===== src/rtl/beep_pkg.sv =====
// Shared types and defaults for the beep request sequencer and its request queue.
package beep_pkg;

    typedef enum logic [1:0] {
        ST_IDLE = 2'd0,
        ST_RUN  = 2'd1,
        ST_GAP  = 2'd2
    } state_t;

    localparam int REQ_N_W            = 3;
    localparam int GAP_CYCLES_DEF     = 200;
    localparam int TIMEOUT_CYCLES_DEF = 2000;
    localparam int FIFO_DEPTH_DEF     = 4;

endpackage


===== src/rtl/beep_req_fifo.sv =====
// Request queue holding burst counts; no fall-through, full/empty are registered.
module beep_req_fifo
    import beep_pkg::*;
#(
    parameter int DEPTH = FIFO_DEPTH_DEF
) (
    input  logic               clk,
    input  logic               rst_n,
    input  logic               push,
    input  logic               pop,
    input  logic [REQ_N_W-1:0] din,
    output logic [REQ_N_W-1:0] dout,
    output logic               full,
    output logic               empty
);

    localparam int AW = (DEPTH > 1) ? $clog2(DEPTH) : 1;
    localparam int CW = AW + 1;

    logic [REQ_N_W-1:0] mem_r [DEPTH];
    logic [AW-1:0]      wr_ptr_r;
    logic [AW-1:0]      rd_ptr_r;
    logic [CW-1:0]      count_r;
    logic [CW-1:0]      count_s;
    logic               full_r;
    logic               empty_r;
    logic               push_s;
    logic               pop_s;

    // Qualify push/pop against pre-edge occupancy and compute next occupancy.
    always_comb begin
        push_s  = push && !full_r;
        pop_s   = pop && !empty_r;
        count_s = count_r;
        if (push_s && !pop_s) begin
            count_s = count_r + 1'b1;
        end else if (!push_s && pop_s) begin
            count_s = count_r - 1'b1;
        end else begin
            count_s = count_r;
        end
    end

    // Storage array; contents need no reset since empty gates every read.
    always_ff @(posedge clk) begin
        if (push_s) begin
            mem_r[wr_ptr_r] <= din;
        end
    end

    // Pointers, occupancy and registered status flags.
    always_ff @(posedge clk) begin
        if (!rst_n) begin
            wr_ptr_r <= {AW{1'b0}};
            rd_ptr_r <= {AW{1'b0}};
            count_r  <= {CW{1'b0}};
            full_r   <= 1'b0;
            empty_r  <= 1'b1;
        end else begin
            if (push_s) begin
                wr_ptr_r <= wr_ptr_r + 1'b1;
            end
            if (pop_s) begin
                rd_ptr_r <= rd_ptr_r + 1'b1;
            end
            count_r <= count_s;
            full_r  <= (count_s == CW'(DEPTH));
            empty_r <= (count_s == {CW{1'b0}});
        end
    end

    assign dout  = mem_r[rd_ptr_r];
    assign full  = full_r;
    assign empty = empty_r;

endmodule


===== src/rtl/beep_seq.sv =====
// Beep request sequencer: turns queued "beep N times" requests into N st/over
// bursts separated by a fixed st-low gap, with a watchdog on each burst.
module beep_seq
    import beep_pkg::*;
#(
    parameter int GAP_CYCLES     = GAP_CYCLES_DEF,
    parameter int TIMEOUT_CYCLES = TIMEOUT_CYCLES_DEF,
    parameter int FIFO_DEPTH     = FIFO_DEPTH_DEF
) (
    input  logic               clk,
    input  logic               rst_n,
    input  logic               req,
    input  logic [REQ_N_W-1:0] req_n,
    output logic               req_ready,
    output logic               st,
    input  logic               over,
    output logic               busy,
    output logic               done,
    output logic               err,
    input  logic               err_clr
);

    localparam int GW = (GAP_CYCLES > 2) ? $clog2(GAP_CYCLES) : 1;
    localparam int TW = (TIMEOUT_CYCLES > 2) ? $clog2(TIMEOUT_CYCLES) : 1;
    localparam logic [GW-1:0] GAP_LAST = GW'(GAP_CYCLES - 1);
    localparam logic [TW-1:0] TO_LAST  = TW'(TIMEOUT_CYCLES - 1);

    state_t             state_r;
    logic [REQ_N_W-1:0] remaining_r;
    logic [REQ_N_W-1:0] rem_dec_s;
    logic [GW-1:0]      gap_cnt_r;
    logic [TW-1:0]      to_cnt_r;
    logic               st_r;
    logic               done_r;
    logic               err_r;
    logic               busy_r;
    logic               push_s;
    logic               pop_s;
    logic [REQ_N_W-1:0] fifo_dout_s;
    logic               fifo_full_s;
    logic               fifo_empty_s;

    // Zero-count requests never reach the queue; the queue itself refuses pushes when full.
    always_comb begin
        push_s    = req && (req_n != {REQ_N_W{1'b0}});
        pop_s     = (state_r == ST_IDLE) && !fifo_empty_s;
        rem_dec_s = remaining_r - 1'b1;
    end

    beep_req_fifo #(
        .DEPTH (FIFO_DEPTH)
    ) u_fifo (
        .clk   (clk),
        .rst_n (rst_n),
        .push  (push_s),
        .pop   (pop_s),
        .din   (req_n),
        .dout  (fifo_dout_s),
        .full  (fifo_full_s),
        .empty (fifo_empty_s)
    );

    // Sequencer FSM with its counters, error flag and registered outputs.
    always_ff @(posedge clk) begin
        if (!rst_n) begin
            state_r     <= ST_IDLE;
            remaining_r <= {REQ_N_W{1'b0}};
            gap_cnt_r   <= {GW{1'b0}};
            to_cnt_r    <= {TW{1'b0}};
            st_r        <= 1'b0;
            done_r      <= 1'b0;
            err_r       <= 1'b0;
            busy_r      <= 1'b0;
        end else begin
            done_r <= 1'b0;
            busy_r <= (state_r != ST_IDLE) || !fifo_empty_s;
            if (err_clr) begin
                err_r <= 1'b0;
            end
            case (state_r)
                ST_IDLE: begin
                    if (!fifo_empty_s) begin
                        remaining_r <= fifo_dout_s;
                        to_cnt_r    <= {TW{1'b0}};
                        st_r        <= 1'b1;
                        state_r     <= ST_RUN;
                    end
                end
                ST_RUN: begin
                    // to_cnt_r == 0 marks the blanking cycle where a stale over is ignored.
                    if ((to_cnt_r != {TW{1'b0}}) && over) begin
                        remaining_r <= rem_dec_s;
                        st_r        <= 1'b0;
                        if (rem_dec_s == {REQ_N_W{1'b0}}) begin
                            done_r  <= 1'b1;
                            state_r <= ST_IDLE;
                        end else begin
                            gap_cnt_r <= {GW{1'b0}};
                            state_r   <= ST_GAP;
                        end
                    end else if (to_cnt_r == TO_LAST) begin
                        err_r       <= 1'b1;
                        done_r      <= 1'b1;
                        remaining_r <= {REQ_N_W{1'b0}};
                        st_r        <= 1'b0;
                        gap_cnt_r   <= {GW{1'b0}};
                        state_r     <= ST_GAP;
                    end else begin
                        to_cnt_r <= to_cnt_r + 1'b1;
                    end
                end
                ST_GAP: begin
                    if (gap_cnt_r == GAP_LAST) begin
                        if (remaining_r != {REQ_N_W{1'b0}}) begin
                            to_cnt_r <= {TW{1'b0}};
                            st_r     <= 1'b1;
                            state_r  <= ST_RUN;
                        end else begin
                            state_r <= ST_IDLE;
                        end
                    end else begin
                        gap_cnt_r <= gap_cnt_r + 1'b1;
                    end
                end
                default: begin
                    st_r    <= 1'b0;
                    state_r <= ST_IDLE;
                end
            endcase
        end
    end

    assign req_ready = ~fifo_full_s;
    assign st        = st_r;
    assign done      = done_r;
    assign err       = err_r;
    assign busy      = busy_r;

endmodule


===== config.mk =====
export PLATFORM = ihp-sg13g2
export DESIGN_NAME = beep_seq
export DESIGN_NICKNAME = d
export VERILOG_FILES = /design/src/rtl/beep_pkg.sv /design/src/rtl/beep_req_fifo.sv /design/src/rtl/beep_seq.sv
export SDC_FILE = /design/constraint.sdc
export NUM_CORES = 1
export LEC_CHECK = 0
export BUFFER_PORTS_ARGS = -buffer_cell sg13g2_buf_2
export CORE_AREA = 18 18 162 165
export CTS_BUF_LIST = sg13g2_buf_16
export DETAILED_ROUTE_END_ITERATION = 10
export DIE_AREA = 0 0 180 183
export PLACE_DENSITY = 0.39
export SLEW_MARGIN = 20
export SYNTH_ARGS = -nofsm -noshare
export SYNTH_HDL_FRONTEND = slang
export SYNTH_SLANG_ARGS = --single-unit

===== constraint.sdc =====
create_clock -name clk -period 1.8 [get_ports clk]
set_clock_uncertainty 0.05 [all_clocks]
set_input_delay 0.09 -clock clk [delete_from_list [all_inputs] [get_ports clk]]
set_output_delay 0.09 -clock clk [all_outputs]
set_load 0.03 [all_outputs]

Word-level counts from Yosys, hierarchy flattened

Memories as Yosys holds them, arrays and structs flattened. A register that Yosys moved wholly into a read port is not among the register bits.
Cells that the tools add are included.

Memories kept: 1
RAM bits: 12
Register bits: 37
Word-level logic and storage cells: 104
Output and inout bits: 5
Bits of input ports: 8

Bitwise operators: 1
Muxes and demuxes: 41
Add/subtract/negate cells: 7
Equality and inequality tests: 13
Reduce and logical (&&, ||, !) cells: 28

Memory list:

| name         | words | width | rd ports | clocked after Yosys merged registers in | write ports | RTL line            | RTL |
|---|---|---|---|---|---|---|---|
| u_fifo.mem_r | 4     | 3     | 1        | 1                                       | 1           | beep_req_fifo.sv:20 | `logic [REQ_N_W-1:0] mem_r [DEPTH];` |

Operators by type and width:

| operator                                                           | number |
|---|---|
| 11-bit two-way mux                                                 | 5 |
| 11-bit case mux with 3 select lines                                | 1 |
| 8-bit two-way mux                                                  | 4 |
| 8-bit case mux with 2 select lines                                 | 1 |
| 1-bit two-way mux                                                  | 15 |
| 3-bit two-way mux                                                  | 5 |
| 2-bit two-way mux                                                  | 7 |
| 2-bit inequality test, second input constant                       | 6 |
| 11-bit by 1-bit adder with 11-bit output, second input constant    | 1 |
| 11-bit == test, second input constant                              | 1 |
| 11-bit nonzero test                                                | 1 |
| 3-bit nonzero test                                                 | 3 |
| 8-bit by 1-bit adder with 8-bit output, second input constant      | 1 |
| 8-bit == test, second input constant                               | 1 |
| 4-bit AND reduction                                                | 2 |
| 1-bit logical AND                                                  | 7 |
| 3-bit zero test                                                    | 2 |
| 3-bit inequality test, second input constant                       | 2 |
| 2-bit case mux with 3 select lines                                 | 1 |
| 3-bit case mux with 2 select lines                                 | 1 |
| 3-bit AND reduction                                                | 2 |
| 6-bit AND reduction                                                | 1 |
| 2-bit nonzero test                                                 | 3 |
| 3-bit by 1-bit subtractor with 3-bit output, second input constant | 2 |
| other kinds (11)                                                   | 15 |

Logic depth before layout (Yosys ltp)

Gate-level depths: netlist (run 1).

Depth in word-level cells: 8
Mapped depth: 8
Depth with buffers taken out: 5

Cells and area by module

A second synthesis (run 1) with hierarchy kept.

Cells, all modules: 313
Area total of the unflattened synthesis: 5243.2 µm²

By module, submodules not included:

| module        | area each (µm²) | times used | cells an instance | seq. area each (µm²) |
|---|---|---|---|---|
| beep_seq      | 3276.4          | 1          | 225               | 1371.7 |
| beep_req_fifo | 1966.7          | 1          | 88                | 1126.7 |

Least setup slack after synthesis (run 1)

Ideal clock, no wire load.

Path type: register -> register
Start point: register gap_cnt_r[0]
End point: register state_r[0]
Clock period less this slack: 1253 ps
Data required time: 1633 ps
Path buffers: 1
Stages on the path, launching flop included: 7
Setup time: 117 ps
Arrival: 1086 ps
Slack: 547 ps
Path through: dfrbpq_1 and3_2 nand4_1 mux2_1 a221oi_1 buf_2 and2_1

Word-level cells in the longest chain between the ends: 3

Ends and longest elaborated chain:

| item                            | RTL line        | RTL |
|---|---|---|
| start, declared                 | beep_seq.sv:31  | `logic [GW-1:0] gap_cnt_r;` |
| start signal, assigned          | beep_seq.sv:68  | `gap_cnt_r <= {GW{1'b0}};` |
| start signal, assigned          | beep_seq.sv:98  | `gap_cnt_r <= {GW{1'b0}};` |
| start signal, assigned          | beep_seq.sv:106 | `gap_cnt_r <= {GW{1'b0}};` |
| 8-bit == test                   | beep_seq.sv:113 | `if (gap_cnt_r == GAP_LAST) begin` |
| 2-bit inequality test (no line) | --              |  |
| 3-bit AND reduction (no line)   | --              |  |
| end signal, assigned            | beep_seq.sv:117 | `state_r <= ST_RUN;` |
| end signal, assigned            | beep_seq.sv:119 | `state_r <= ST_IDLE;` |
| end signal, assigned            | beep_seq.sv:127 | `state_r <= ST_IDLE;` |
| end, declared                   | beep_seq.sv:28  | `state_t state_r;` |

No other way between the ends.
A chain may end at the register's enable or synchronous reset.

Final worst setup path (run 1)

Start point: register gap_cnt_r[0]
End point: register to_cnt_r[2]

Word-level cells in the longest chain between the ends: 3

Ends and longest elaborated chain:

| item                            | RTL line        | RTL |
|---|---|---|
| 8-bit == test                   | beep_seq.sv:113 |  |
| 2-bit inequality test (no line) | --              |  |
| 6-bit AND reduction (no line)   | --              |  |
| end signal, assigned            | beep_seq.sv:84  | `to_cnt_r <= {TW{1'b0}};` |
| end signal, assigned            | beep_seq.sv:109 | `to_cnt_r <= to_cnt_r + 1'b1;` |
| end signal, assigned            | beep_seq.sv:115 | `to_cnt_r <= {TW{1'b0}};` |
| end, declared                   | beep_seq.sv:32  | `logic [TW-1:0] to_cnt_r;` |

No other way between the ends.

==> metrics.cfg, run 1 <==
[outcome]
run_status=finished clean

[timing]
fmax_mhz=636.5
slew-limit-headroom_pct=83.10
timing_hold_violations_final=0
setup_tns_ns=0
timing.final.max_slew_violations=0
timing_worst_slew_pin_value_ns=0.4237
min_period_ns=1.571
grt_setup_unrepaired=false
finalHoldWorstSlack_ns=0.08740
fanout_violations=0
setup_viol=0
layout_worst_path_cycle_share_pct=87.28

[cts]
post_cts_setup_buffer_count=0
path_clk_slew_ns=0.03
cts_hold_buffers=0
post_cts_resize_count=0
cts.root.buffer_cell=sg13g2_buf_16
cts-buffers-inserted=9
cts-htree-levels=3
longest_clk_path_bufs=2
clock_sinks=51
clkLatencyLatePin_ns=0.16
clock_tree_from_tritoncts=built

[floorplanning]
rows=38
floorplan.tapcells=0
floorplan.core_area_um2=20620
io-pin-count=13
initial_core_util_pct=24.61
die_area_um2=32940
die-width_um=180
die_height_um=183

[cells_and_area]
fin_util_pct=29.05
num_antenna_cells=0
filler_cell_count=1390
num-nets-final=389
design_area_um2=5989
flow.area_growth_from_synthesis_pct=18.06
ratio_of_cells_with_drive_above_1_in_the_final_layout_pct=7.031

[grt]
grt_pass1_vias=2425
global_route_wire_length_before_repair_mm=15.02
grt_max_degree=9
grt_use_total_pct=4.010
antenna_found_initial=0
grt.overflow.total=0

[synth]
post_synth_instance_area_um2=5073
yosys.cell_types.count=34
avgSynthCellArea_um2=16.74
cells_after_synth=303
synth_sequential_area_ratio_pct=49.25
yosys_warnings=1
postSynth.topFlopCell=sg13g2_dfrbpq_1
ys_ff_latch=51

[detailed_routing]
routedLengthmetal2_mm=4.825
post_detailed_route_drc_marker_count=0
wl_per_cell_um=24.01
route.detailed.vias_per_inst=5.891
postRouteAntennaNets=0
dr_wl_metal4_um=268
num_vias=2262
drt-total-wl_mm=9.221
drt_pre_antenna_iters=4
drt_first_iter_violations=112
dr_wl_metal3_mm=4.127

[power]
report.power.total_mw=4.142
cellLeakagePower_nw=938.3
power.density_nw_per_um2=691.5
vdd_ir_drop_max_v=0.004859

[placed_design]
hpwlAfterDp_mm=6.862
postPlaceCellArea_um2=5554
place.gp.congestion=0.4690
number_of_i_o_port_buffers=12

[hold_path]
min_delay_worst_type=in2reg

[critical_path]
path_class=reg2reg
cpMaxStageDelayCell=sg13g2_a221oi_1
worst_setup_path_start_kind=register
worstSetupEndpointType=register
cp_data_arrival_time_ns=1.56
critical_path_required_ns=1.79
crit_path_cell_trace=and3_2 -> nand4_1 -> mux2_1 -> a221oi_1 -> buf_1 -> o21ai_1
worst-path-max-fanout=7
worst_path_largest_cell_delay_ns=0.29

[flow_run]
maxcap_viol_count=0

[worst max-delay path: cells and delay by family (launching register included)]
kind            cells  cell delay (ns)
simple gates        2             0.35
mux                 1             0.17
buf+inv             1             0.25
flops               1             0.23
compound gates      2             0.40
[where the power goes]
| group | internal [mW] | switching (mW) |
|---|---|---|
| combinational | 0.450 | 0.513 |
| sequential | 1.93 | 0.161 |
| clock | 0.735 | 0.355 |
| total | 3.11 | 1.03 |
[metrics by stage]
step | setup WS [ns] | instances
6_report | 0.2290 | 384
3_5_place_dp | 0.1921 | 370
4_1_cts | 0.1774 | 384
2_1_floorplan | 0.5471 | 353
3_3_place_gp | 0.2612 | 370
5_1_grt | 0.04109 | 384
[kinds of logic after synthesis]
| kind of cell | Yosys count | synth area share [%] |
|---|---|---|
| flops | 51 | 49.25 |
| mux | 19 | 7.976 |
| buf+inv | 27 | 3.970 |
| simple gates | 130 | 22.71 |
| other cells | 1 | 0.1431 |
| xor+xnor | 10 | 2.861 |
| compound gates | 65 | 13.08 |
[final timing paths]
path,startpoint,endpoint,slack (ns),cells past startpoint
setup reg to reg,gap_cnt_r[0],to_cnt_r[2],0.23,6
setup / recovery,gap_cnt_r[0],to_cnt_r[2],0.23,6
hold / removal,over,done,0.09,3
hold reg to reg,u_fifo.mem_r[3][1],u_fifo.mem_r[3][1],0.27,1
[registers in the layout, summed over array words and instances (netlist names), named ones only]
name and count:
remaining_r 3, busy 1, u_fifo.wr_ptr_r 2, u_fifo.count_r 3, to_cnt_r 11, u_fifo.mem_r 12
u_fifo.rd_ptr_r 2, err 1, gap_cnt_r 8, u_fifo.empty 1, state_r 2, st 1
done 1, u_fifo.full 1
[placed cells by master, fill, tap and decap left out, drive strengths merged, types with 5 or more instances in the layout]
cell type and instances:
xnor2 6, a21oi 20, nand4 10, a22oi 10, and2 12, nand3 8
mux2 16, nor3 14, o21ai 23, nand2 28, tiehi 51, inv 18
nor2 35, a221oi 7, nand2b 6, a21o 5, buf 40, dfrbpq 51
[cells in the mapped netlist, types with 2 or more instances]
cell type	n	area share, %
sg13g2_xnor2_1	6	1.7
sg13g2_and4_1	3	0.86
sg13g2_nand2_1	28	4.0
sg13g2_o21ai_1	23	4.1
sg13g2_inv_1	13	1.4
sg13g2_buf_2	3	0.54
sg13g2_xor2_1	4	1.1
sg13g2_a221oi_1	7	2.0
sg13g2_a22oi_1	10	2.1
sg13g2_or3_1	2	0.50
sg13g2_dfrbpq_1	51	49
sg13g2_and2_1	12	2.1
sg13g2_nand2b_1	6	1.1
sg13g2_mux4_1	3	2.3
sg13g2_nor3_1	14	2.5
sg13g2_or3_2	2	0.57
sg13g2_nor2b_1	4	0.72
sg13g2_nand3_1	8	1.4
sg13g2_a21oi_1	20	3.6
sg13g2_nor2_1	34	4.9
sg13g2_mux2_1	16	5.7
sg13g2_nand4_1	10	2.1
sg13g2_buf_1	9	1.3
sg13g2_a21o_1	5	1.3
[metal layers]
metal	GRT usage, %	share of wire (%)	vias to the layer above
Metal2	10.16	52	1003
Metal3	6.356	45	35
Metal5	0	0	-
Metal4	0	2.9	0
Metal1	-	-	1224
[final cells by class]
class,count,area [um2],area share (%)
Clock inverter,5,27.22,0.4544
Clock buffer,9,408.2,6.816
Tie cell,51,370.1,6.180
Sequential cell,51,2498,41.71
Timing Repair Buffer,31,248.6,4.150
Multi-Input combinational cell,224,2366,39.50
Inverter,13,70.76,1.181
No activity file was read; power rests on OpenSTA's default activity.
==> inputs of run 2 (changes only) <==
Settings changed: CORE_AREA 18 18 162 165 to 24 24 168 171, DIE_AREA 0 0 180 183 to 0 0 192 195, PLACE_DENSITY 0.39 to 0.4, RECOVER_POWER set to 100.
Clock period 1.8 ns to 1.3 ns, I/O delays scaled along.
==> metrics.cfg, run 2 (synthesis gave the netlist of run 1 again) <==
[power]
report.power.total_mw=6.048
cell_internal_pwr_mw=4.554
cellLeakagePower_nw=915.4
combinationalPowerShare_pct=27.4
vdd_ir_drop_max_v=0.007978
p_seq_share_pct=47.7
p_sw_share_pct=24.69
share_clk_of_total_power_pct=25.0
power.density_nw_per_um2=945.0
switchingPower_mw=1.493

[timing]
slew-limit-headroom_pct=88.19
min_period_ns=1.291
grt_setup_unrepaired=true
setup_viol=0
timing_hold_violations_final=0
finalHoldWorstSlack_ns=0.07435
fanout_violations=0
layout_worst_path_cycle_share_pct=99.29
fmax_mhz=774.7
timing.final.max_slew_violations=0
timing_worst_slew_pin_value_ns=0.2961
setup_slack_ns=0.009173

[placed_design]
hpwlAfterDp_mm=7.092
place.gp.congestion=0.4745
place_inst=403
number_of_i_o_port_buffers=12
preCtsSetupSlack_ns=-0.07721

[cells_and_area]
largestRegisters=u_fifo.mem_r x12, to_cnt_r x11, gap_cnt_r x8
seq_area_um2=2506
flow.area_growth_from_synthesis_pct=26.14
ratio_of_cells_with_drive_above_1_in_the_final_layout_pct=11.27
mostFrequentLayoutCells=51 x sg13g2_tiehi, 51 x sg13g2_buf_1, 47 x sg13g2_dfrbpq_1
num_antenna_cells=0
number_of_flip_flops_in_the_largest_register=12
top_register=u_fifo.mem_r
final_cell_count_no_fill=426
filler_cell_count=1405
num-nets-final=431
multi_input_area_um2=2404

[detailed_routing]
dr_wl_metal3_mm=4.104
route.detailed.vias_per_inst=5.549
drt_pre_antenna_iters=6
num_vias=2364
routedLengthmetal2_mm=5.267
drt_first_iter_violations=121
wl_per_cell_um=22.11
drt-total-wl_mm=9.419
postRouteAntennaNets=0
post_detailed_route_drc_marker_count=0
dr_wl_metal4_um=47

[cts]
cts_hold_buffers=0
path_clk_slew_ns=0.03
clock_tree_from_tritoncts=built
cts-buffers-inserted=9
cts.root.buffer_cell=sg13g2_buf_16
cts-htree-levels=3
clock_sinks=51
clkLatencyLatePin_ns=0.17
longest_clk_path_bufs=2

[outcome]
run_status=finished clean

[hold_path]
min_delay_worst_type=in2reg
worstHoldStart=req_n[0]

[critical_path]
worst_setup_path_start_kind=register
worst_setup_path_startpoint=to_cnt_r[1]
crit-reg2reg-launch=to_cnt_r[1]
reg2reg_setup_slack_ns=0.009
worst-path-max-fanout=6
worstSetupEndpointType=register
cp_data_arrival_time_ns=1.27
path_class=reg2reg
critical_path_required_ns=1.28

[floorplanning]
rows=38
die_area_um2=37440
floorplan.core_area_um2=20680
die_height_um=195
die-width_um=192
floorplan.tapcells=0
io-pin-count=13
initial_core_util_pct=24.53

[grt]
antenna_found_initial=0
grt_use_total_pct=3.539
grt.overflow.total=0
grt_max_degree=9
grt_pass1_vias=2468
global_route_wire_length_before_repair_mm=15.18

[flow_run]
maxcap_viol_count=0

run 2: cell type report:
cell class                 instances  area share (%)
clock buffer                       9           6.379
sequential                        51           39.16
inverter                          13           1.106
clock inverter                     5          0.4253
tie                               51           5.784
timing repair buffer              73           9.583
multi-input combinational        224           37.57
run 2: what timing repair did:
| action | in CTS | in global routing |
|---|---|---|
| setup buffers | 6 | 3 |
| setup endpoints to repair | 16 | 29 |
| endpoints found under the hold margin | 0 | 0 |
| pin swaps | 5 | 18 |
| gates resized for setup | 5 | 16 |
run 2: power by group through the flow:
stage          Sequential (mW)  Combinational (mW)  Clock [mW]
6_report                  2.88                1.66        1.51
3_3_place_gp              2.90                1.53           0
4_1_cts                   2.89                1.59        1.55
3_5_place_dp              2.91                1.52           0
5_1_grt                   2.92                1.84        1.60
2_1_floorplan             2.85                1.05           0
run 2: per-stage QoR:
| stage | setup TNS, ns | utilization [%] | cell area [um2] |
|---|---|---|---|
| 6_report | 0 | 30.94 | 6399 |
| 3_3_place_gp | -0.7526 | 28.20 | 5833 |
| 4_1_cts | 0 | 30.63 | 6336 |
| 5_1_grt | -2.309 | 30.94 | 6399 |
| 3_5_place_dp | -0.6293 | 28.20 | 5833 |
| 2_1_floorplan | 0 | - | 5436 |
run 2: final timing paths:
check	endpoint	cells after the start
hold reg to reg	u_fifo.mem_r[2][0]	1
setup / recovery	remaining_r[1]	7
setup reg to reg	remaining_r[1]	7
hold / removal	u_fifo.mem_r[3][0]	2
run 2: critical path: stages, from the launching register on:
cell	delay, ns
sg13g2_dfrbpq_1	0.20
sg13g2_and4_1	0.18
sg13g2_buf_1	0.15
sg13g2_and2_1	0.13
sg13g2_a221oi_1	0.08
sg13g2_buf_2	0.13
sg13g2_or3_2	0.19
sg13g2_a21oi_1	0.06
run 2: layer usage:
| metal | GRT usage, % | share of wire [%] | up-vias |
|---|---|---|---|
| Metal3 | 5.778 | 44 | 9 |
| Metal2 | 8.641 | 56 | 1046 |
| Metal5 | 0 | 0 | - |
| Metal4 | 0 | 0.50 | 0 |
| Metal1 | - | - | 1309 |
==> inputs of run 3 (changes only) <==
Clock period 1.3 ns to 1.1 ns, I/O delays scaled along.
==> metrics.cfg, run 3 (synthesis gave the netlist of run 1 again) <==
[critical_path]
timing.critical_path.mode_cell=sg13g2_buf_2
crit_path_cell_trace=nor2b_1 -> nand4_1 -> buf_2 -> mux2_1 -> a221oi_1 -> buf_2 -> buf_2 -> o21ai_1
reg2reg_setup_slack_ns=-0.20
cpMaxStageDelayCell=sg13g2_dfrbpq_1
worst-path-max-fanout=4
crit-reg2reg-launch=gap_cnt_r[6]
r2r.worst_path.cells=8
cp_data_arrival_time_ns=1.30
path_class=reg2reg
worstSetupEndpointType=register
critical_path_required_ns=1.10
worst_path_largest_cell_delay_ns=0.18
worst_setup_path_start_kind=register
r2r_end=to_cnt_r[8]

[timing]
grt_setup_unrepaired=true
timing_worst_slew_pin_value_ns=0.1961
fanout_violations=0
timing_hold_violations_final=0
finalHoldWorstSlack_ns=0.05781
timing.final.max_slew_violations=0
fmax_mhz=770.7
setup_viol=31
min_period_ns=1.297
layout_worst_path_cycle_share_pct=118.0
slew-limit-headroom_pct=92.18
setup_slack_ns=-0.1975

[floorplanning]
io-pin-count=13
floorplan.tapcells=0
die_height_um=195
die_area_um2=37440
die-width_um=192
initial_core_util_pct=24.53
floorplan.core_area_um2=20680
rows=38

[power]
p_sw_share_pct=25.45
switchingPower_mw=1.887
p_seq_share_pct=45.9
cellLeakagePower_nw=887.2
share_clk_of_total_power_pct=24.3
power.density_nw_per_um2=1077
combinationalPowerShare_pct=29.8
cell_internal_pwr_mw=5.526
report.power.total_mw=7.413
vdd_ir_drop_max_v=0.02409

[cells_and_area]
ratio_of_cells_with_drive_above_1_in_the_final_layout_pct=19.19
top_register=u_fifo.mem_r
largestRegisters=u_fifo.mem_r x12, to_cnt_r x11, gap_cnt_r x8
num_antenna_cells=0
layout.cells.most_common=sg13g2_buf_1
multi_input_area_um2=2508
number_of_flip_flops_in_the_largest_register=12
seq_area_um2=2513
final_cell_count_no_fill=469
flow.area_growth_from_synthesis_pct=35.69
mostFrequentLayoutCells=73 x sg13g2_buf_1, 51 x sg13g2_tiehi, 43 x sg13g2_dfrbpq_1
num-nets-final=472
filler_cell_count=1410
fin_util_pct=33.28

[hold_path]
min_to=err
worstHoldStart=err_clr
min_delay_path_depth=4
min_delay_worst_type=in2reg

[grt]
grt_pass1_vias=2611
grt.overflow.total=0
antenna_found_initial=0
grt_use_total_pct=3.791
grt_max_degree=9
global_route_wire_length_before_repair_mm=16.07

[flow_run]
maxcap_viol_count=0

[detailed_routing]
wl_per_cell_um=21.74
drt_first_iter_violations=175
routedLengthmetal2_mm=5.610
postRouteAntennaNets=0
drt_pre_antenna_iters=4
drt-total-wl_mm=10.20
dr_wl_metal3_mm=4.367
num_vias=2534
route.detailed.vias_per_inst=5.403
dr_wl_metal4_um=220
post_detailed_route_drc_marker_count=0

[cts]
cts.root.buffer_cell=sg13g2_buf_16
clock_sinks=51
longest_clk_path_bufs=2
clkLatencyLatePin_ns=0.17
cts-htree-levels=3
path_clk_slew_ns=0.02
clock_tree_from_tritoncts=built
cts-buffers-inserted=9

[placed_design]
place.gp.congestion=0.4747
place_inst=439
hpwlAfterDp_mm=7.519
number_of_i_o_port_buffers=12

[outcome]
violations_in_the_final_reports=negative setup slack
run_status=complete, but fails checks

-- run 3: cell count changes in the layout (fill, tap and decap cells not counted), sizes merged --
| cell | change |
|---|---|
| buf | +41 |
| inv | +2 |
-- run 3: metrics by stage --
stage                     area, um2  TNS (ns)  setup slack [ns]
after floorplan                5472    -1.704           -0.1340
after global placement         6189    -5.166           -0.2389
after detailed placement       6189    -5.002           -0.2365
after CTS                      6766    -4.678           -0.2409
after global routing           6884    -7.355           -0.2849
final                          6884    -4.469           -0.1975
-- run 3: metal layers --
layer	track usage, %	share of wire [%]	vias up
Metal4	0	2.2	0
Metal3	6.020	43	41
Metal5	0	0	-
Metal1	-	-	1393
Metal2	9.472	55	1100
-- run 3: how the worst max path moves through the flow --
stage,startpoint,to,slack [ns],cells after the start
4_1_cts,gap_cnt_r[0],to_cnt_r[2],-0.24,8
3_5_place_dp,to_cnt_r[9],to_cnt_r[2],-0.24,8
6_report,gap_cnt_r[6],to_cnt_r[8],-0.20,8
5_1_grt,gap_cnt_r[6],to_cnt_r[4],-0.28,8
3_3_place_gp,to_cnt_r[3],to_cnt_r[1],-0.24,8
2_1_floorplan,gap_cnt_r[0],state_r[0],-0.13,6
-- run 3: power groups by stage --
stage	clock network, mW	registers, mW	logic, mW
4_1_cts	1.86	3.41	2.09
2_1_floorplan	0	3.38	1.26
3_5_place_dp	0	3.42	1.97
5_1_grt	1.93	3.46	2.44
3_3_place_gp	0	3.42	1.99
6_report	1.80	3.41	2.21
-- run 3: worst max-delay path, delay by kind of cell, from the launching register on --
family | cells | cell delay, ns
flops | 1 | 0.18
simple gates | 2 | 0.27
compound gates | 2 | 0.21
buf+inv | 3 | 0.35
mux | 1 | 0.13
-- run 3: what timing repair did --
| action | 4_1_cts | 5_1_grt |
|---|---|---|
| resized for setup | 18 | 15 |
| cloned | 0 | 0 |
| pin swaps | 18 | 14 |
| setup buffers | 8 | 8 |
| hold buffers | 0 | 0 |
| setup endpoints to repair | 32 | 39 |
-- run 3: area by class of cell --
type | instances | area share, %
multi-input combinational | 224 | 36.43
clock buffer | 9 | 5.930
tie | 51 | 5.377
clock inverter | 7 | 0.5535
sequential | 51 | 36.50
timing repair buffer | 114 | 14.18
inverter | 13 | 1.028
